This design was run with modified .lib files in place of the original ASAP7 PDK's. Gate delays, capacitances and power were changed (see the excerpt below), so these are not the results of the original ASAP7. The PDK's .lef, .gds and wire RC files are unchanged.

[src/rtl/pdm_pkg.sv]
// pdm_pkg: channel-mode constants, sequencer states and channel-count helper for the PDM front end
package pdm_pkg;

    localparam logic [1:0] PDM_MODE_1CH     = 2'b00;
    localparam logic [1:0] PDM_MODE_2CH_RF  = 2'b01;
    localparam logic [1:0] PDM_MODE_2CH_SEP = 2'b10;
    localparam logic [1:0] PDM_MODE_4CH     = 2'b11;

    typedef enum logic [2:0] {
        ST_IDLE,
        ST_LOAD,
        ST_DISCARD,
        ST_RUN,
        ST_DRAIN
    } pdm_ctrl_state_e;

    function automatic logic [1:0] last_ch(input logic [1:0] mode);
        return (mode == PDM_MODE_2CH_RF || mode == PDM_MODE_2CH_SEP) ? 2'd1 :
               (mode == PDM_MODE_4CH) ? 2'd3 : 2'd0;
    endfunction

endpackage

[src/rtl/pdm_pack.sv]
// pdm_pack: pairs consecutive PCM samples into one word, holds it for the DMA and flags lost words
module pdm_pack
    import pdm_pkg::*;
#(
    parameter int PCM_W = 16
) (
    input  logic               clk_i,
    input  logic               rst_i,
    input  logic               clr_i,
    input  logic               sample_i,
    input  logic               ovf_clr_i,
    input  logic [1:0]         ch_i,
    input  logic [PCM_W-1:0]   pcm_i,
    input  logic               ready_i,
    output logic [2*PCM_W-1:0] data_o,
    output logic [1:0]         data_ch_o,
    output logic               valid_o,
    output logic               overflow_o
);

    logic               phase_q, phase_d;
    logic [PCM_W-1:0]   low_q, low_d;
    logic [1:0]         tag_q, tag_d;
    logic [2*PCM_W-1:0] data_q, data_d;
    logic [1:0]         ch_q, ch_d;
    logic               valid_q, valid_d;
    logic               ovf_q, ovf_d;
    logic               load, take;

    assign load = sample_i && phase_q && !clr_i;
    // a completed word is only accepted when the output slot is empty or draining this cycle
    assign take = load && (!valid_q || ready_i);

    always_comb begin
        phase_d = clr_i ? 1'b0 : sample_i ? ~phase_q : phase_q;
        low_d   = clr_i ? '0 : (sample_i && !phase_q) ? pcm_i : low_q;
        tag_d   = clr_i ? 2'd0 : (sample_i && !phase_q) ? ch_i : tag_q;
        data_d  = take ? {pcm_i, low_q} : data_q;
        ch_d    = take ? tag_q : ch_q;
        valid_d = take || (valid_q && !ready_i);
        ovf_d   = ovf_clr_i ? 1'b0 : (ovf_q || (load && valid_q && !ready_i));
    end

    always_ff @(posedge clk_i) begin
        if (rst_i) begin
            phase_q <= 1'b0;
            low_q   <= '0;
            tag_q   <= 2'd0;
            data_q  <= '0;
            ch_q    <= 2'd0;
            valid_q <= 1'b0;
            ovf_q   <= 1'b0;
        end else begin
            phase_q <= phase_d;
            low_q   <= low_d;
            tag_q   <= tag_d;
            data_q  <= data_d;
            ch_q    <= ch_d;
            valid_q <= valid_d;
            ovf_q   <= ovf_d;
        end
    end

    assign data_o     = data_q;
    assign data_ch_o  = ch_q;
    assign valid_o    = valid_q;
    assign overflow_o = ovf_q;

endmodule

[src/rtl/pdm_ctrl.sv]
// pdm_ctrl: run-control sequencer for the PDM front end with warm-up frame discard and PCM word packing
module pdm_ctrl
    import pdm_pkg::*;
#(
    parameter int PCM_W     = 16,
    parameter int DISCARD_W = 4
) (
    input  logic                 clk_i,
    input  logic                 rst_i,
    input  logic                 cfg_start_i,
    input  logic                 cfg_stop_i,
    input  logic [1:0]           cfg_ch_mode_i,
    input  logic [9:0]           cfg_decimation_i,
    input  logic [2:0]           cfg_shift_i,
    input  logic [DISCARD_W-1:0] cfg_discard_i,
    output logic                 pdm_en_o,
    output logic                 pdm_update_o,
    output logic [1:0]           pdm_ch_mode_o,
    output logic [9:0]           pdm_decimation_o,
    output logic [2:0]           pdm_shift_o,
    input  logic [PCM_W-1:0]     pcm_data_i,
    input  logic                 pcm_valid_i,
    output logic [2*PCM_W-1:0]   data_o,
    output logic [1:0]           data_ch_o,
    output logic                 data_valid_o,
    input  logic                 data_ready_i,
    output logic                 busy_o,
    output logic                 overflow_o
);

    pdm_ctrl_state_e      state_q;
    logic [1:0]           mode_q;
    logic [9:0]           dec_q;
    logic [2:0]           shift_q;
    logic [DISCARD_W-1:0] disc_q;
    logic [DISCARD_W-1:0] frame_q;
    logic [1:0]           ch_q;
    logic                 en_q;
    logic                 upd_q;
    logic                 wrap;
    logic                 go;

    assign wrap = ch_q == last_ch(mode_q);
    assign go   = state_q == ST_IDLE && cfg_start_i && !cfg_stop_i;

    always_ff @(posedge clk_i) begin
        if (rst_i) begin
            state_q <= ST_IDLE;
            mode_q  <= 2'd0;
            dec_q   <= 10'd0;
            shift_q <= 3'd0;
            disc_q  <= '0;
            frame_q <= '0;
            ch_q    <= 2'd0;
            en_q    <= 1'b0;
            upd_q   <= 1'b0;
        end else begin
            upd_q <= 1'b0;
            case (state_q)
                ST_IDLE: if (go) begin
                    mode_q  <= cfg_ch_mode_i;
                    dec_q   <= cfg_decimation_i;
                    shift_q <= cfg_shift_i;
                    disc_q  <= cfg_discard_i;
                    en_q    <= 1'b1;
                    upd_q   <= 1'b1;
                    state_q <= ST_LOAD;
                end
                ST_LOAD: begin
                    ch_q    <= 2'd0;
                    frame_q <= '0;
                    en_q    <= !cfg_stop_i;
                    state_q <= cfg_stop_i ? ST_IDLE : (disc_q == '0) ? ST_RUN : ST_DISCARD;
                end
                ST_DISCARD: if (cfg_stop_i) begin
                    en_q    <= 1'b0;
                    state_q <= ST_IDLE;
                end else if (pcm_valid_i) begin
                    ch_q <= wrap ? 2'd0 : ch_q + 2'd1;
                    if (wrap) begin
                        frame_q <= DISCARD_W'(frame_q + 1'b1);
                        if (DISCARD_W'(frame_q + 1'b1) == disc_q) state_q <= ST_RUN;
                    end
                end
                ST_RUN: if (cfg_stop_i) begin
                    en_q    <= 1'b0;
                    state_q <= ST_DRAIN;
                end else if (pcm_valid_i) begin
                    ch_q <= wrap ? 2'd0 : ch_q + 2'd1;
                end
                ST_DRAIN: if (!data_valid_o) state_q <= ST_IDLE;
                default: state_q <= ST_IDLE;
            endcase
        end
    end

    pdm_pack #(.PCM_W(PCM_W)) u_pack (
        .clk_i      (clk_i),
        .rst_i      (rst_i),
        .clr_i      (state_q == ST_LOAD),
        .sample_i   (state_q == ST_RUN && pcm_valid_i && !cfg_stop_i),
        .ovf_clr_i  (go),
        .ch_i       (ch_q),
        .pcm_i      (pcm_data_i),
        .ready_i    (data_ready_i),
        .data_o     (data_o),
        .data_ch_o  (data_ch_o),
        .valid_o    (data_valid_o),
        .overflow_o (overflow_o)
    );

    assign pdm_en_o         = en_q;
    assign pdm_update_o     = upd_q;
    assign pdm_ch_mode_o    = mode_q;
    assign pdm_decimation_o = dec_q;
    assign pdm_shift_o      = shift_q;
    assign busy_o           = state_q != ST_IDLE;

endmodule

[config.mk]
export PLATFORM = asap7
export DESIGN_NAME = pdm_ctrl
export DESIGN_NICKNAME = d
export VERILOG_FILES = /design/src/rtl/pdm_pkg.sv /design/src/rtl/pdm_pack.sv /design/src/rtl/pdm_ctrl.sv
export SDC_FILE = /design/constraint.sdc
export NUM_CORES = 1
export LEC_CHECK = 0
export ABC_CLOCK_PERIOD_IN_PS = 380
export BUFFER_PORTS_ARGS = -buffer_cell BUFx2_ASAP7_75t_R
export CELL_PAD_IN_SITES_DETAIL_PLACEMENT = 0
export CELL_PAD_IN_SITES_GLOBAL_PLACEMENT = 2
export CORE_UTILIZATION = 31
export CORNER = TC
export CTS_CLUSTER_SIZE = 12
export DETAILED_ROUTE_END_ITERATION = 8
export PLACE_DENSITY = 0.79
export SYNTH_ARGS = -nofsm -noshare
export SYNTH_HDL_FRONTEND = slang
export SYNTH_SLANG_ARGS = --single-unit
export TC_NLDM_LIB_FILES = /design/modified/asap7sc7p5t_AO_RVT_TT_nldm_211120.lib /design/modified/asap7sc7p5t_INVBUF_RVT_TT_nldm_220122.lib /design/modified/asap7sc7p5t_OA_RVT_TT_nldm_211120.lib /design/modified/asap7sc7p5t_SIMPLE_RVT_TT_nldm_211120.lib /design/modified/asap7sc7p5t_SEQ_RVT_TT_nldm_220123.lib
[constraint.sdc]
# times in ps, capacitances in fF
create_clock -name clk_i -period 380 [get_ports clk_i]
set_input_delay 19 -clock clk_i [delete_from_list [all_inputs] [get_ports clk_i]]
set_output_delay 19 -clock clk_i [all_outputs]
set_load 2 [all_outputs]
[asap7_excerpts/config.mk]
# Excerpt of asap7/config.mk
# A value set with ?= is a default, which the design's own settings replace.
export DONT_USE_CELLS          = *x1p*_ASAP7* *xp*_ASAP7*
export DONT_USE_CELLS          += SDF* ICG*
export IO_PLACER_H             ?= M4
export IO_PLACER_V             ?= M5
export PLACE_DENSITY ?= 0.60
export MIN_ROUTING_LAYER       ?= M2
export MIN_CLK_ROUTING_LAYER   ?= M4
export MAX_ROUTING_LAYER       ?= M7
[asap7_excerpts/tech.lef]
# Excerpt of asap7/lef/asap7_tech_1x_201209.lef
LAYER M2
  TYPE ROUTING ;
  DIRECTION HORIZONTAL ;
  WIDTH 0.018 ;
  PITCH 0.045 0.036 ;
END M2
LAYER M3
  TYPE ROUTING ;
  DIRECTION VERTICAL ;
  PITCH 0.036 ;
  WIDTH 0.018 ;
END M3
LAYER M4
  TYPE ROUTING ;
  DIRECTION HORIZONTAL ;
  PITCH 0.048 ;
  WIDTH 0.024 ;
END M4
LAYER M5
  TYPE ROUTING ;
  DIRECTION VERTICAL ;
  PITCH 0.048 ;
  WIDTH 0.024 ;
END M5
LAYER M6
  TYPE ROUTING ;
  DIRECTION HORIZONTAL ;
  PITCH 0.064 ;
  WIDTH 0.032 ;
END M6
LAYER M7
  TYPE ROUTING ;
  DIRECTION VERTICAL ;
  PITCH 0.064 ;
  WIDTH 0.032 ;
  TYPE ROUTING ;
  DIRECTION VERTICAL ;
END M7
# Excerpt of asap7/lef/asap7sc7p5t_28_R_1x_220121a.lef
SITE asap7sc7p5t
  CLASS CORE ;
  SIZE 0.054 BY 0.270 ;
END asap7sc7p5t
[asap7_excerpts/setRC.tcl]
# Excerpt of asap7/setRC.tcl
# Resistance in kohm and capacitance in fF, per um of wire. Final timing uses extracted values instead.
set_layer_rc -layer M2 -resistance 4.62311E-02 -capacitance 1.84542E-01
set_layer_rc -layer M3 -resistance 3.63251E-02 -capacitance 1.53955E-01
set_layer_rc -layer M4 -resistance 2.03083E-02 -capacitance 1.89434E-01
set_layer_rc -layer M5 -resistance 1.93005E-02 -capacitance 1.71593E-01
set_layer_rc -layer M6 -resistance 1.18619E-02 -capacitance 1.76146E-01
set_layer_rc -layer M7 -resistance 1.25311E-02 -capacitance 1.47030E-01
set_wire_rc -signal -resistance 3.23151E-02 -capacitance 1.73323E-01
set_wire_rc -clock -resistance 5.13971E-02 -capacitance 1.44549E-01
[asap7_excerpts/modified/cells.lib]
/* Modified .lib (not the original ASAP7 values) */
/* Excerpt of the modified library that the flow read. Cells: for some kinds of gate, the type with
   the most total area after synthesis (run 1). It also covers part of the worst setup path after
   synthesis (run 1). Some of that path's arcs have their delay table, with only the index points
   near the path's slews and loads. Where several tables fit an arc's edges, the slowest sets its
   delay; tables that set no delay on this path are left out. The other tables are samples, cut to
   their first index points. All files have the units and conditions of the first. Other cells,
   attributes and tables are omitted. */
/* /design/modified/asap7sc7p5t_AO_RVT_TT_nldm_211120.lib (modified) */
library (asap7sc7p5t_AO_RVT_TT_nldm_211120) {
  delay_model : table_lookup;
  capacitive_load_unit (1,ff);
  leakage_power_unit : "1pW";
  time_unit : "1ps";
  voltage_unit : "1V";
  input_threshold_pct_fall : 50;
  input_threshold_pct_rise : 50;
  nom_voltage : 0.7;
  output_threshold_pct_fall : 50;
  output_threshold_pct_rise : 50;
  slew_lower_threshold_pct_fall : 10;
  slew_lower_threshold_pct_rise : 10;
  slew_upper_threshold_pct_fall : 90;
  slew_upper_threshold_pct_rise : 90;
  lu_table_template (delay_template_7x7_x1) {
    variable_1 : input_net_transition;
    variable_2 : total_output_net_capacitance;
  }
  cell (AO21x1_ASAP7_75t_R) {
    area : 0.08748;
    leakage_power () {
      value : 132.253;
    }
    pin (Y) {
      direction : output;
      function : "(A1 * A2) + (B)";
      timing () {
        related_pin : "A1";
        timing_sense : positive_unate;
        timing_type : combinational;
        cell_rise (delay_template_7x7_x1) {
          index_1 ("5, 10, 20");
          index_2 ("0.72, 1.44");
          values ( \
            "28.945, 34.6262", \
            "30.8683, 36.5467", \
            "34.4012, 40.0856" \
          );
        }
      }
    }
    pin (A1) {
      direction : input;
      capacitance : 0.633868;
    }
    pin (A2) {
      direction : input;
      capacitance : 0.649823;
    }
    pin (B) {
      direction : input;
      capacitance : 0.65064;
    }
  }
}
/* /design/modified/asap7sc7p5t_INVBUF_RVT_TT_nldm_220122.lib (modified) */
library (asap7sc7p5t_INVBUF_RVT_TT_nldm_211120) {
  lu_table_template (delay_template_7x7_x1) {
    variable_1 : input_net_transition;
    variable_2 : total_output_net_capacitance;
  }
  power_lut_template (power_template_7x7_x1) {
    variable_1 : input_transition_time;
    variable_2 : total_output_net_capacitance;
  }
  cell (BUFx2_ASAP7_75t_R) {
    area : 0.0729;
    leakage_power () {
      value : 126.876;
    }
    pin (Y) {
      direction : output;
      function : "A";
      timing () {
        related_pin : "A";
        timing_sense : positive_unate;
        timing_type : combinational;
        cell_rise (delay_template_7x7_x1) {
          index_1 ("5, 10");
          index_2 ("1.44, 2.88, 5.76");
          values ( \
            "18.6816, 22.3392, 28.9302", \
            "20.6426, 24.2234, 30.9352" \
          );
        }
      }
    }
    pin (A) {
      direction : input;
      capacitance : 0.673192;
    }
  }
  cell (INVx1_ASAP7_75t_R) {
    area : 0.04374;
    leakage_power () {
      value : 47.5777;
    }
    pin (Y) {
      direction : output;
      function : "!A";
      timing () {
        related_pin : "A";
        timing_sense : negative_unate;
        timing_type : combinational;
        cell_rise (delay_template_7x7_x1) {
          index_1 ("40, 80");
          index_2 ("0.72, 1.44, 2.88");
          values ( \
            "24.6331, 32.4968, 44.3307", \
            "33.1016, 44.1536, 60.8229" \
          );
        }
      }
      internal_power () {
        related_pin : "A";
        rise_power (power_template_7x7_x1) {
          index_1 ("5, 10, 20");
          index_2 ("0.72, 1.44, 2.88");
          values ( \
            "0.124008, 0.127252, 0.129444", \
            "0.118562, 0.121623, 0.12256", \
            "0.116652, 0.118587, 0.122434" \
          );
        }
      }
    }
    pin (A) {
      direction : input;
      capacitance : 0.731515;
    }
  }
}
/* /design/modified/asap7sc7p5t_OA_RVT_TT_nldm_211120.lib (modified) */
library (asap7sc7p5t_OA_RVT_TT_nldm_211120) {
  lu_table_template (delay_template_7x7_x1) {
    variable_1 : input_net_transition;
    variable_2 : total_output_net_capacitance;
  }
  power_lut_template (power_template_7x7_x1) {
    variable_1 : input_transition_time;
    variable_2 : total_output_net_capacitance;
  }
  cell (OA211x2_ASAP7_75t_R) {
    area : 0.11664;
    leakage_power () {
      value : 141.017;
    }
    pin (Y) {
      direction : output;
      function : "(A1 * B * C) + (A2 * B * C)";
      timing () {
        related_pin : "B";
        timing_sense : positive_unate;
        timing_type : combinational;
        when : "(A1 * !A2 * C)";
        cell_rise (delay_template_7x7_x1) {
          index_1 ("10, 20, 40, 80");
          index_2 ("2.88, 5.76");
          values ( \
            "34.5627, 41.9697", \
            "37.1198, 44.5195", \
            "42.0926, 49.5345", \
            "49.4298, 56.9784" \
          );
        }
      }
      internal_power () {
        related_pin : "C";
        when : "(!A1 * A2 * B)";
        rise_power (power_template_7x7_x1) {
          index_1 ("5, 10, 20");
          index_2 ("1.44, 2.88, 5.76");
          values ( \
            "0.22259, 0.229902, 0.239243", \
            "0.220259, 0.227735, 0.237718", \
            "0.218598, 0.225501, 0.234884" \
          );
        }
      }
    }
    pin (A1) {
      direction : input;
      capacitance : 0.575949;
    }
    pin (A2) {
      direction : input;
      capacitance : 0.609951;
    }
    pin (B) {
      direction : input;
      capacitance : 0.464698;
    }
    pin (C) {
      direction : input;
      capacitance : 0.477256;
    }
  }
  cell (OA21x2_ASAP7_75t_R) {
    area : 0.10206;
    pin (Y) {
      direction : output;
      function : "(A1 * B) + (A2 * B)";
      timing () {
        related_pin : "A1";
        timing_sense : positive_unate;
        timing_type : combinational;
        cell_rise (delay_template_7x7_x1) {
          index_1 ("10, 20, 40");
          index_2 ("1.44, 2.88, 5.76");
          values ( \
            "24.1302, 28.0628, 34.8846", \
            "27.6625, 31.5354, 38.3691", \
            "33.6201, 37.5768, 44.3922" \
          );
        }
      }
    }
    pin (A1) {
      direction : input;
      capacitance : 0.654527;
    }
    pin (A2) {
      direction : input;
      capacitance : 0.690171;
    }
    pin (B) {
      direction : input;
      capacitance : 0.675732;
    }
  }
}
/* /design/modified/asap7sc7p5t_SIMPLE_RVT_TT_nldm_211120.lib (modified) */
library (asap7sc7p5t_SIMPLE_RVT_TT_nldm_211120) {
  lu_table_template (delay_template_7x7_x1) {
    variable_1 : input_net_transition;
    variable_2 : total_output_net_capacitance;
  }
  cell (AND3x1_ASAP7_75t_R) {
    area : 0.08748;
    leakage_power () {
      value : 74.5624;
    }
    pin (Y) {
      direction : output;
      function : "(A * B * C)";
      timing () {
        related_pin : "B";
        timing_sense : positive_unate;
        timing_type : combinational;
        cell_rise (delay_template_7x7_x1) {
          index_1 ("10, 20, 40, 80");
          index_2 ("0.72, 1.44, 2.88");
          values ( \
            "37.1142, 42.8724, 52.8094", \
            "40.5973, 46.3226, 56.2456", \
            "46.5939, 52.5154, 62.5896", \
            "55.5831, 61.5443, 71.8076" \
          );
        }
      }
    }
    pin (A) {
      direction : input;
      capacitance : 0.619243;
    }
    pin (B) {
      direction : input;
      capacitance : 0.580666;
    }
    pin (C) {
      direction : input;
      capacitance : 0.579904;
    }
  }
  cell (AND4x2_ASAP7_75t_R) {
    area : 0.11664;
    pin (Y) {
      direction : output;
      function : "(A * B * C * D)";
      timing () {
        related_pin : "A";
        timing_sense : positive_unate;
        timing_type : combinational;
        cell_rise (delay_template_7x7_x1) {
          index_1 ("20, 40, 80, 160");
          index_2 ("1.44, 2.88");
          values ( \
            "55.9658, 63.2757", \
            "65.0279, 72.272", \
            "78.8061, 86.2086", \
            "98.9274, 106.58" \
          );
        }
      }
    }
    pin (A) {
      direction : input;
      capacitance : 0.623807;
    }
    pin (B) {
      direction : input;
      capacitance : 0.578713;
    }
    pin (C) {
      direction : input;
      capacitance : 0.576117;
    }
    pin (D) {
      direction : input;
      capacitance : 0.594107;
    }
  }
  cell (NAND2x1_ASAP7_75t_R) {
    area : 0.08748;
    leakage_power () {
      value : 98.5343;
    }
    pin (Y) {
      direction : output;
      function : "(!A) + (!B)";
      timing () {
        related_pin : "A";
        timing_sense : negative_unate;
        timing_type : combinational;
        cell_rise (delay_template_7x7_x1) {
          index_1 ("5, 10, 20");
          index_2 ("0.72, 1.44");
          values ( \
            "11.9337, 15.3425", \
            "13.9064, 17.4271", \
            "18.1133, 21.5677" \
          );
        }
      }
    }
    pin (A) {
      direction : input;
      capacitance : 1.23773;
    }
    pin (B) {
      direction : input;
      capacitance : 1.23791;
    }
  }
  cell (NOR2x1_ASAP7_75t_R) {
    area : 0.08748;
    leakage_power () {
      value : 62.3677;
    }
    pin (Y) {
      direction : output;
      function : "(!A * !B)";
      timing () {
        related_pin : "A";
        timing_sense : negative_unate;
        timing_type : combinational;
        cell_rise (delay_template_7x7_x1) {
          index_1 ("5, 10");
          index_2 ("0.72, 1.44");
          values ( \
            "17.2828, 22.5074", \
            "20.0828, 25.3486" \
          );
        }
      }
    }
    pin (A) {
      direction : input;
      capacitance : 1.17159;
    }
    pin (B) {
      direction : input;
      capacitance : 1.1901;
    }
  }
  cell (OR2x2_ASAP7_75t_R) {
    area : 0.08748;
    leakage_power () {
      value : 84.1042;
    }
    pin (Y) {
      direction : output;
      function : "(A) + (B)";
      timing () {
        related_pin : "B";
        timing_sense : positive_unate;
        timing_type : combinational;
        cell_rise (delay_template_7x7_x1) {
          index_1 ("20, 40");
          index_2 ("2.88, 5.76");
          values ( \
            "32.3464, 39.803", \
            "39.2916, 46.8246" \
          );
        }
      }
    }
    pin (A) {
      direction : input;
      capacitance : 0.73474;
    }
    pin (B) {
      direction : input;
      capacitance : 0.755108;
    }
  }
  cell (XNOR2x2_ASAP7_75t_R) {
    area : 0.16038;
    leakage_power () {
      value : 179.768;
    }
    pin (Y) {
      direction : output;
      function : "(A * B) + (!A * !B)";
      timing () {
        related_pin : "A";
        timing_sense : positive_unate;
        timing_type : combinational;
        when : "B";
        cell_rise (delay_template_7x7_x1) {
          index_1 ("5, 10");
          index_2 ("1.44, 2.88");
          values ( \
            "24.1316, 28.2042", \
            "25.404, 29.476" \
          );
        }
      }
    }
    pin (A) {
      direction : input;
      capacitance : 0.953202;
    }
    pin (B) {
      direction : input;
      capacitance : 0.921541;
    }
  }
}
/* /design/modified/asap7sc7p5t_SEQ_RVT_TT_nldm_220123.lib (modified) */
library (asap7sc7p5t_SEQ_RVT_TT_nldm_220123) {
  lu_table_template (delay_template_7x7) {
    variable_1 : input_net_transition;
    variable_2 : total_output_net_capacitance;
  }
  power_lut_template (passive_power_template_7x1) {
    variable_1 : input_transition_time;
  }
  cell (DFFHQNx1_ASAP7_75t_R) {
    area : 0.2916;
    leakage_power () {
      value : 128.653;
    }
    pin (QN) {
      direction : output;
      function : "IQN";
      timing () {
        related_pin : "CLK";
        timing_sense : non_unate;
        timing_type : rising_edge;
        cell_fall (delay_template_7x7) {
          index_1 ("5, 10, 20");
          index_2 ("2.88, 5.76");
          values ( \
            "67.7866, 82.0769", \
            "69.7856, 84.0763", \
            "73.5474, 87.8417" \
          );
        }
      }
    }
    pin (CLK) {
      direction : input;
      capacitance : 0.493725;
      internal_power () {
        when : "(!D * !QN)";
        fall_power (passive_power_template_7x1) {
          index_1 ("5, 10");
          values ( \
            "0.436116, 0.433508" \
          );
        }
      }
    }
    pin (D) {
      direction : input;
      capacitance : 0.581175;
    }
    ff (IQN,IQNN) {
      clocked_on : "CLK";
      next_state : "!D";
    }
  }
}
Results with the modified .lib:
## Use of the excerpt's cells after synthesis (run 1)

Instances and area:

| cell | number | total area (um^2) |
|---|---|---|
| DFFHQNx1 | 85 | 24.786 |
| OA211x2 | 56 | 6.532 |
| INVx1 | 87 | 3.805 |
| AO21x1 | 40 | 3.499 |
| OR2x2 | 17 | 1.487 |
| AND3x1 | 14 | 1.225 |
| BUFx2 | 14 | 1.021 |
| OA21x2 | 7 | 0.714 |
| NOR2x1 | 7 | 0.612 |
| NAND2x1 | 6 | 0.525 |
| XNOR2x2 | 2 | 0.321 |
| AND4x2 | 2 | 0.233 |
| types not in the excerpt (28) | 72 | 8.792 |
| all cells | 409 | 53.552 |

## Cell delays on the worst setup path before layout (run 1)

OpenSTA, ideal clock, no wires.

- Path kind: flip-flop to flip-flop
- Launch clock arrival: 0.0 ps

Arc by arc:

| cell | timing arc | edges | input transition (ps) | fanout | load (fF) | arc delay (ps) |
|---|---|---|---|---|---|---|
| DFFHQNx1 | CLK->QN | rise->fall | 0.0 | 7 | 5.75 | 80.0 |
| INVx1 | A->Y | fall->rise | 61.0 | 4 | 2.38 | 48.0 |
| AND4x2 | A->Y | rise->rise | 56.2 | 4 | 2.38 | 75.4 |
| OA211x2 | B->Y | rise->rise | 33.7 | 4 | 3.15 | 41.2 |
| OR2x2 | B->Y | rise->rise | 24.0 | 5 | 4.97 | 39.1 |
| AND3x1 | B->Y | rise->rise | 32.8 | 1 | 0.65 | 43.8 |
| OA21x2 | A1->Y | rise->rise | 19.5 | 1 | 0.58 | 25.2 |

- Data arrival time: 352.8 ps
- Data required time: 357.8 ps
- Slack: 5.0 ps

Results with the modified .lib:
==> metrics.txt, run 1 <==
outcome=finished clean; Arrival @ worst endpoint=440 ps; fin util=41.3%; Slew Viols, Final=0; fin worst setup slack=14.2 ps; Tcrit/Tclk final=96.3%; max_slew headroom=62.0%; CP Class=reg -> reg; first-pass GRT wire length=1900 µm; Slew @ Worst Pin=122 ps; via count=4133; Num CTS Buffers=9; hold path cells=4; H-tree depth=3; setup_tns=0 ps; Final HPWL DP=827 µm; Nets=623; Antenna Nets Post-Route=0; GRT Total Usage=6.42%; WL M2=474 µm; CP max stage cell=DFFHQNx1; dpl cells=593; commonest cells after routing, fill and taps aside=169 x BUFx2, 86 x INVx1, 84 x DFFHQNx1, 56 x OA211x2, 40 x AO21x1; CTS Root Cell=BUFx4; M3 wire len=554 µm; worst r2r src=state_q[2]; endpoints failing setup=0; post-CTS setup buffer count=0; Starting Density=31.6%; ANT cells=0; Worst R2R Setup Slack=14 ps; Data required, critical path=454 ps; FMAX=2730 MHz; mapped cell area=53.6 µm²; Worst-path clk slew=29 ps; die extent in x=15.1 µm; drt total wl=1170 µm; pin count of the biggest net entering global routing=24; gpl congestion=0.515; crit path time final=366 ps; vias per inst=6.05; DR WL/cell=1.71 µm; DRT Pass-1 Iters=3; Pwr Density=6650 nW/µm²; CTS sink count=85; Hold Path Class=in -> reg; Core ar.=169 µm²; DRC=0; final cell count without fillers=683; Slowest Stage Delay on Critical Path=75 ps; share of post-route cells with drive strength above 1=52.3%; Startpoint Class=flop; commonest non-fill, non-tap cell in the layout=BUFx2; Peak VDD IR=1.76 mV; Clock Skew=5.30 ps; RSZ-0062 raised after global routing=no; DR WL M4=93 µm; CTS tree=done; Worst setup EP type=flop; Die Ht=15.1 µm; Crit Path Max Fanout=11; Post-Place Worst Slack=10.9 ps; Layout area overhead=30.6%; Worst-Skew Late Latency=75 ps; Worst R2R End=state_q[2]; r2r worst-path depth=7; synthesized instance count=409; Setup crit end=state_q[2]; Netlist cell types=40; CP startpoint=state_q[2]; flops & latches, synth=85; syn nets=450; final hold vios=0; synthesis warning total=1; port bufs=94; Max Cap Violations=0; Initial DRC Count=130; Overflow after GRT=0; Avg Cell Area, Syn=0.131 µm²; die area=229 µm²; Seq/Total Area, Yosys=46.3%; Rows=48; Leakage=58.7 nW; crit-path cells=BUFx6f > INVx1 > AO21x1 > OAI21x1 > AO32x1 > OA211x2 > AO21x2; Longest Clk Path Bufs=2; Ports=95; vias in the first global route=4143
critical path, delay by kind of cell (launching register included):
family / cells / cell delay (ps)
DFF: 1 / 75
AOI/OAI and AO/OA: 5 / 231
buffers and inverters: 2 / 58
timing repair:
action                                 in CTS  in global routing
setup endpoints to repair                   0                  1
endpoints found under the hold margin      40                  0
resized for setup                           0                  1
hold buffers                               74                  0
layer usage:
layer	track usage [%]	vias up	share of wire, %
M1	-	1711	-
M2	13.5	2161	41
M3	13.1	201	47
M4	2.49	60	8.0
M5	2.18	0	3.9
M6	0	0	0
M7	0	-	0
through the flow:
stage	total power, W	instance area [µm²]	hold slack (ps)
after global placement	0.000289	62.5	60.3
after detailed placement	0.000289	62.5	60.3
final	0.000465	69.9	11.7
after floorplan	0.000268	53.6	39.3
after CTS	0.000469	69.9	8.52
after global routing	0.000481	69.9	8.97
cell type report:
cell class                 count  area, µm²
tap                           96       2.80
clock buffer                  13       1.72
sequential                    85       24.8
timing repair buffer         188       14.1
fill                         896       99.4
inverter                      91       4.14
multi-input combinational    207       22.1
clock inverter                 3      0.248
sequential cells by signal, summed over array words and instances (netlist names), 2 cells and up:
register,cells
u_pack.data_o,32
u_pack.low_q,16
pdm_decimation_o,10
disc_q,4
frame_q,4
pdm_shift_o,3
state_q,3
ch_q,2
pdm_ch_mode_o,2
u_pack.data_ch_o,2
u_pack.tag_q,2
kinds of logic after synthesis:
group	count (synthesis)	synth area share (%)
AOI/OAI and AO/OA	136	28.0
buffers and inverters	117	12.4
DFF	85	46.3
and+or+nand+nor	67	12.1
xor gates and xnor gates	4	1.20
Yosys cell counts:
| cell | number | area (µm²) |
|---|---|---|
| AND2x2 | 2 | 0.175 |
| AND2x4 | 1 | 0.146 |
| AND2x6 | 1 | 0.175 |
| AND3x1 | 14 | 1.22 |
| AND3x2 | 1 | 0.102 |
| AND4x1 | 3 | 0.306 |
| AND4x2 | 2 | 0.233 |
| AO21x1 | 40 | 3.50 |
| AO21x2 | 1 | 0.102 |
| AO221x1 | 1 | 0.146 |
| AO22x1 | 19 | 2.49 |
| AO32x1 | 1 | 0.117 |
| AOI211x1 | 1 | 0.175 |
| AOI21x1 | 5 | 0.583 |
| BUFx2 | 14 | 1.02 |
| BUFx3 | 3 | 0.262 |
| BUFx4f | 1 | 0.117 |
| BUFx5 | 1 | 0.117 |
| BUFx6f | 7 | 1.02 |
| DFFHQNx1 | 85 | 24.8 |
| INVx1 | 87 | 3.81 |
| INVx2 | 1 | 0.0583 |
| INVx3 | 1 | 0.0729 |
| INVx4 | 1 | 0.0875 |
| INVx5 | 1 | 0.102 |
| NAND2x1 | 6 | 0.525 |
| NAND2x2 | 2 | 0.292 |
| NAND3x1 | 1 | 0.160 |
| NOR2x1 | 7 | 0.612 |
| NOR2x2 | 2 | 0.292 |
| OA211x2 | 56 | 6.53 |
| OA21x2 | 7 | 0.714 |
| OAI21x1 | 4 | 0.467 |
| OAI22x1 | 1 | 0.146 |
| OR2x2 | 17 | 1.49 |
| OR2x4 | 1 | 0.117 |
| OR3x1 | 5 | 0.437 |
| OR4x1 | 2 | 0.204 |
| XNOR2x2 | 2 | 0.321 |
| XOR2x2 | 2 | 0.321 |
report_power, final:
| part | internal [W] | leakage, nW | switching [W] |
|---|---|---|---|
| logic | 0.0000363 | 45.9 | 0.0000421 |
| clock network | 0.0000734 | 2.37 | 0.000101 |
| registers | 0.000208 | 10.5 | 0.00000465 |
| total | 0.000317 | 58.7 | 0.000148 |
worst min path at each step:
stage                        start             endpoint  slack [ps]
5_1_grt        cfg_decimation_i[7]  pdm_decimation_o[7]           9
3_3_place_gp         pcm_data_i[3]    u_pack.data_o[19]          60
4_1_cts                 cfg_stop_i             pdm_en_o           9
2_1_floorplan       pcm_data_i[15]     u_pack.low_q[15]          39
3_5_place_dp         pcm_data_i[3]    u_pack.data_o[19]          60
6_report                cfg_stop_i             pdm_en_o          12
Note: power is estimated with default switching activity, not from simulation.
==> inputs of run 2 (changes only) <==
SETUP_SLACK_MARGIN = 40.0   (was unset)
Results with the modified .lib:
==> metrics.txt, run 2 (synthesized netlist as in run 1, its figures left out) <==
CP max stage cell=DFFHQNx2; Slowest Stage Delay on Critical Path=90 ps; WL M2=503 µm; Slew Viols, Final=0; Final HPWL DP=818 µm; fin util=43.3%; Core ar.=169 µm²; via count=4290; final cell count without fillers=707; commonest cells after routing, fill and taps aside=168 x BUFx2, 83 x INVx1, 78 x DFFHQNx1, 56 x OA211x2, 40 x AO21x1; Max Cap Violations=0; port bufs=94; Nets=650; hold path cells=4; Data required, critical path=450 ps; outcome=finished clean; highest metal used=M5; fill count=863; Comb pwr share=20.8%; CTS tree=done; Ports=95; Num CTS Buffers=9; setup_tns=0 ps; share of post-route cells with drive strength above 1=58.1%; gpl congestion=0.519; Crit Path Max Fanout=5; Worst-path clk slew=27 ps; vias per inst=6.07; Largest register FFs=32; footprint of the multi-input gates=22.8 µm²; Longest Clk Path Bufs=2; drt total wl=1240 µm; DR WL M4=103 µm; FMAX=2760 MHz; Post-Place Worst Slack=9.55 ps; Net Switching=0.000142 W; Die Ht=15.1 µm; FF+latch area=24.9 µm²; CP top delay family=compound AO/OA/AOI/OAI gates; Rows=48; die extent in x=15.1 µm; H-tree depth=3; fin worst setup slack=17.7 ps; Antenna Nets Post-Route=0; Worst-Skew Late Latency=74 ps; Cell Int Power=0.000304 W; max_slew headroom=64.4%; vias in the first global route=4142; dpl cells=593; CP Class=reg -> reg; endpoints failing setup=0; die area=229 µm²; first-pass GRT wire length=1950 µm; Clock power frac=31.3%; Peak VDD IR=1.43 mV; Hold Path Class=in -> reg; Pwr Density=6090 nW/µm²; Initial DRC Count=121; commonest non-fill, non-tap cell in the layout=BUFx2; Hold Path End=pdm_en_o; Sw Ratio=31.9%; RSZ-0062 raised after global routing=yes; Arrival @ worst endpoint=432 ps; Starting Density=31.6%; Layout area overhead=37.0%; M3 wire len=594 µm; final hold vios=0; worst r2r src=ch_q[0]; ANT cells=0; crit-path cells=INVx2 > AND4x2 > NOR2x2 > AO21x1 > OA211x2 > AO21x2; Leakage=66.9 nW; Slew @ Worst Pin=114 ps; sequential share of power=47.8%; DR WL/cell=1.76 µm; CP startpoint=ch_q[0]; Worst R2R End=state_q[2]; CTS Root Cell=BUFx4; Startpoint Class=flop; DRC=0; Worst setup EP type=flop; Worst R2R Setup Slack=18 ps; hold path start=cfg_stop_i; Tcrit/Tclk final=95.3%; GRT Total Usage=6.69%; r2r worst-path depth=6; Overflow after GRT=0; Clock Skew=4.30 ps; crit path time final=362 ps; pin count of the biggest net entering global routing=40; CTS sink count=85; DRT Pass-1 Iters=4; Worst Path Buf+Inv=1
==> run 2: changes by cell type in the layout (fill, tap and decap cells not counted), sizes merged <==
cell	previous run	this run
NAND2	8	9
BUF	201	225
INV	94	93
==> run 2: how the worst max path moves through the flow <==
stage                                    to  slack [ps]  depth (start not counted)
after floorplan            u_pack.data_o[6]          20                          7
after global placement           state_q[2]          11                          6
after detailed placement  u_pack.data_o[29]          10                          6
after CTS                        state_q[2]          20                          6
after global routing             state_q[2]           9                          6
final                            state_q[2]          18                          6
==> run 2: power by group through the flow <==
| stage | sequential [W] | clock, W | combinational, W |
|---|---|---|---|
| 6_report | 0.000214 | 0.000140 | 0.0000930 |
| 5_1_grt | 0.000214 | 0.000151 | 0.0000976 |
| 4_1_cts | 0.000214 | 0.000143 | 0.0000829 |
| 3_5_place_dp | 0.000222 | 0 | 0.0000672 |
| 3_3_place_gp | 0.000222 | 0 | 0.0000676 |
| 2_1_floorplan | 0.000223 | 0 | 0.0000457 |
==> run 2: stage by stage <==
stage                     cell area (µm²)  total power, W  hold slack [ps]
after floorplan                      53.8        0.000269             38.3
after global placement               62.7        0.000290             60.4
after detailed placement             62.7        0.000290             60.5
after CTS                            72.0        0.000439             11.3
after global routing                 73.4        0.000463             9.27
final                                73.4        0.000447             13.4
==> run 2: routing by layer <==
layer	track usage [%]	up-vias
M1	-	1763
M2	14.6	2259
M3	13.2	209
M4	2.79	59
M5	2.06	0
M6	0	0
M7	0	-
==> run 2: final cells by class <==
type	count	share of cell area, %
clock buffer	12	1.75
clock inverter	1	0.0994
inverter	91	5.78
multi-input combinational	208	31.0
sequential	85	33.9
tap	96	3.82
timing repair buffer	213	23.5
timing repair inverter	1	0.119
==> run 2: worst register-to-register path, stage delays in order, from the launching register on <==
cell and delay (ps):
DFFHQNx2 90, INVx2 26, AND4x2 68, NOR2x2 31
AO21x1 58, OA211x2 41, AO21x2 44
==> run 2: what timing repair did <==
item | 4_1_cts | 5_1_grt
pin swaps | 18 | 25
hold buffers | 74 | 0
setup buffers | 12 | 7
endpoints found under the hold margin | 40 | 0
cloned | 6 | 2
endpoints found under the setup margin | 60 | 77
gates resized for setup | 32 | 28
==> inputs of run 3 (changes only) <==
PLACE_DENSITY = 0.8   (was 0.79)
Results with the modified .lib:
==> metrics.txt, run 3 (synthesized netlist as in run 1, its figures left out) <==
max_slew headroom=68.0%; first-pass GRT wire length=1940 µm; vias in the first global route=4180; Largest register FFs=32; RSZ-0062 raised after global routing=yes; WL M2=477 µm; Hold Path Class=in -> reg; Num CTS Buffers=9; Max Cap Violations=0; r2r worst-path depth=7; Startpoint Class=flop; final hold vios=0; Peak VDD IR=1.49 mV; Worst R2R End=u_pack.data_o[13]; Initial DRC Count=96; Setup crit end=u_pack.data_o[13]; CP Class=reg -> reg; Pwr Density=6030 nW/µm²; port bufs=94; CTS sink count=85; Crit Path Max Fanout=5; Final HPWL DP=813 µm; Longest Clk Path Bufs=2; ANT cells=0; Comb pwr share=19.4%; outcome=finished clean; Net Switching=0.000144 W; die extent in x=15.1 µm; Post-Place Worst Slack=4.80 ps; setup_tns=0 ps; dpl cells=586; fill count=888; Overflow after GRT=0; DRT Pass-1 Iters=4; DRC=0; CTS tree=done; FMAX=2770 MHz; footprint of the multi-input gates=23.0 µm²; CTS Root Cell=BUFx4; via count=4307; DR WL/cell=1.74 µm; drt total wl=1240 µm; Cell Int Power=0.000302 W; Arrival @ worst endpoint=422 ps; DR WL M4=98 µm; H-tree depth=3; CP max stage cell=DFFHQNx2; Worst R2R Setup Slack=18 ps; Slew @ Worst Pin=102 ps; crit path time final=362 ps; Die Ht=15.1 µm; Clock Skew=5.42 ps; Leakage=69.3 nW; Core ar.=169 µm²; Worst-path clk slew=29 ps; Slowest Stage Delay on Critical Path=94 ps; final cell count without fillers=709; Worst setup EP type=flop; vias per inst=6.07; fin worst setup slack=18.5 ps; most frequent CP cell=BUFx6f; share of post-route cells with drive strength above 1=59.5%; Starting Density=31.6%; crit-path cells=NOR2x2 > AND3x4 > AND2x6 > BUFx6f > BUFx6f > AO21x1 > OA211x2; sequential share of power=47.9%; Antenna Nets Post-Route=0; Nets=650; CP startpoint=state_q[1]; Data required, critical path=440 ps; die area=229 µm²; Rows=48; GRT Total Usage=6.57%; total power=0.000447 W; Worst-Skew Late Latency=74 ps; Layout area overhead=38.2%; Clock power frac=32.7%; Sw Ratio=32.3%; Slew Viols, Final=0; M3 wire len=607 µm; hold path start=cfg_stop_i; Tcrit/Tclk final=95.1%; worst r2r src=state_q[1]; pin count of the biggest net entering global routing=41; gpl congestion=0.522; Ports=95; commonest non-fill, non-tap cell in the layout=BUFx2; FF+latch area=24.9 µm²; commonest cells after routing, fill and taps aside=168 x BUFx2, 82 x INVx1, 78 x DFFHQNx1, 56 x OA211x2, 40 x AO21x1; endpoints failing setup=0
-- run 3: cell count changes in the layout (fill, tap and decap cells not counted) --
cell and change:
INVx2 +1, AND3x2 +1, AO22x2 +6, BUFx6f +3, AND3x4 -1, INVx3 +1, AO22x1 -6, INVx1 -1
AND2x6 +1, NAND2x1 -1, AND2x4 +1, BUFx3 -4, BUFx12f +1
-- run 3: power by group through the flow --
stage	combinational, W	sequential [W]	clock [W]
2_1_floorplan	0.0000457	0.000223	0
3_3_place_gp	0.0000634	0.000224	0
3_5_place_dp	0.0000634	0.000224	0
4_1_cts	0.0000831	0.000214	0.000149
5_1_grt	0.0000904	0.000214	0.000156
6_report	0.0000864	0.000214	0.000146
-- run 3: repair_timing --
item,CTS,global route
resized for setup,31,28
endpoints found under the setup margin,79,78
setup buffers,18,10
gates cloned,3,4
pin swaps,16,11
endpoints found under the hold margin,40,1
hold buffers,72,1
-- run 3: critical path: cells and delay by family, from the launching register on --
kind | cells | cell delay [ps]
simple gates | 3 | 141
flops | 1 | 94
compound gates | 2 | 62
buf+inv | 2 | 46
-- run 3: worst min-delay path by stage --
stage / depth (start not counted) / to / slack, ps
after floorplan: 1 / pdm_ch_mode_o[0] / 38
final: 4 / pdm_en_o / 11
after CTS: 3 / u_pack.valid_o / 0.7
after global routing: 4 / pdm_en_o / 8
after global placement: 2 / u_pack.data_o[31] / 60
after detailed placement: 2 / u_pack.data_o[31] / 60
-- run 3: metal layers --
layer / track usage [%] / vias up / share of wire [%]
M5: 2.38 / 0 / 4.2
M2: 13.8 / 2276 / 39
M6: 0 / 0 / 0
M4: 2.56 / 64 / 7.9
M7: 0 / - / 0
M1: - / 1766 / -
M3: 13.2 / 201 / 49
-- run 3: metrics by stage --
stage / util (%) / hold slack (ps) / cell area, µm²
after floorplan: - / 38.3 / 53.8
after global placement: 36.7 / 59.6 / 62.1
after detailed placement: 36.7 / 59.6 / 62.1
after CTS: 42.5 / 0.709 / 71.9
after global routing: 43.7 / 8.33 / 74.0
final: 43.7 / 11.2 / 74.0
-- run 3: cell type report --
type / instances / area share [%]
inverters: 91 / 5.77
clock inverters: 3 / 0.295
clock buffers: 12 / 1.73
flip-flops and latches: 85 / 33.6
well taps: 96 / 3.78
repair buffers: 213 / 23.7
multi-input cells: 209 / 31.1
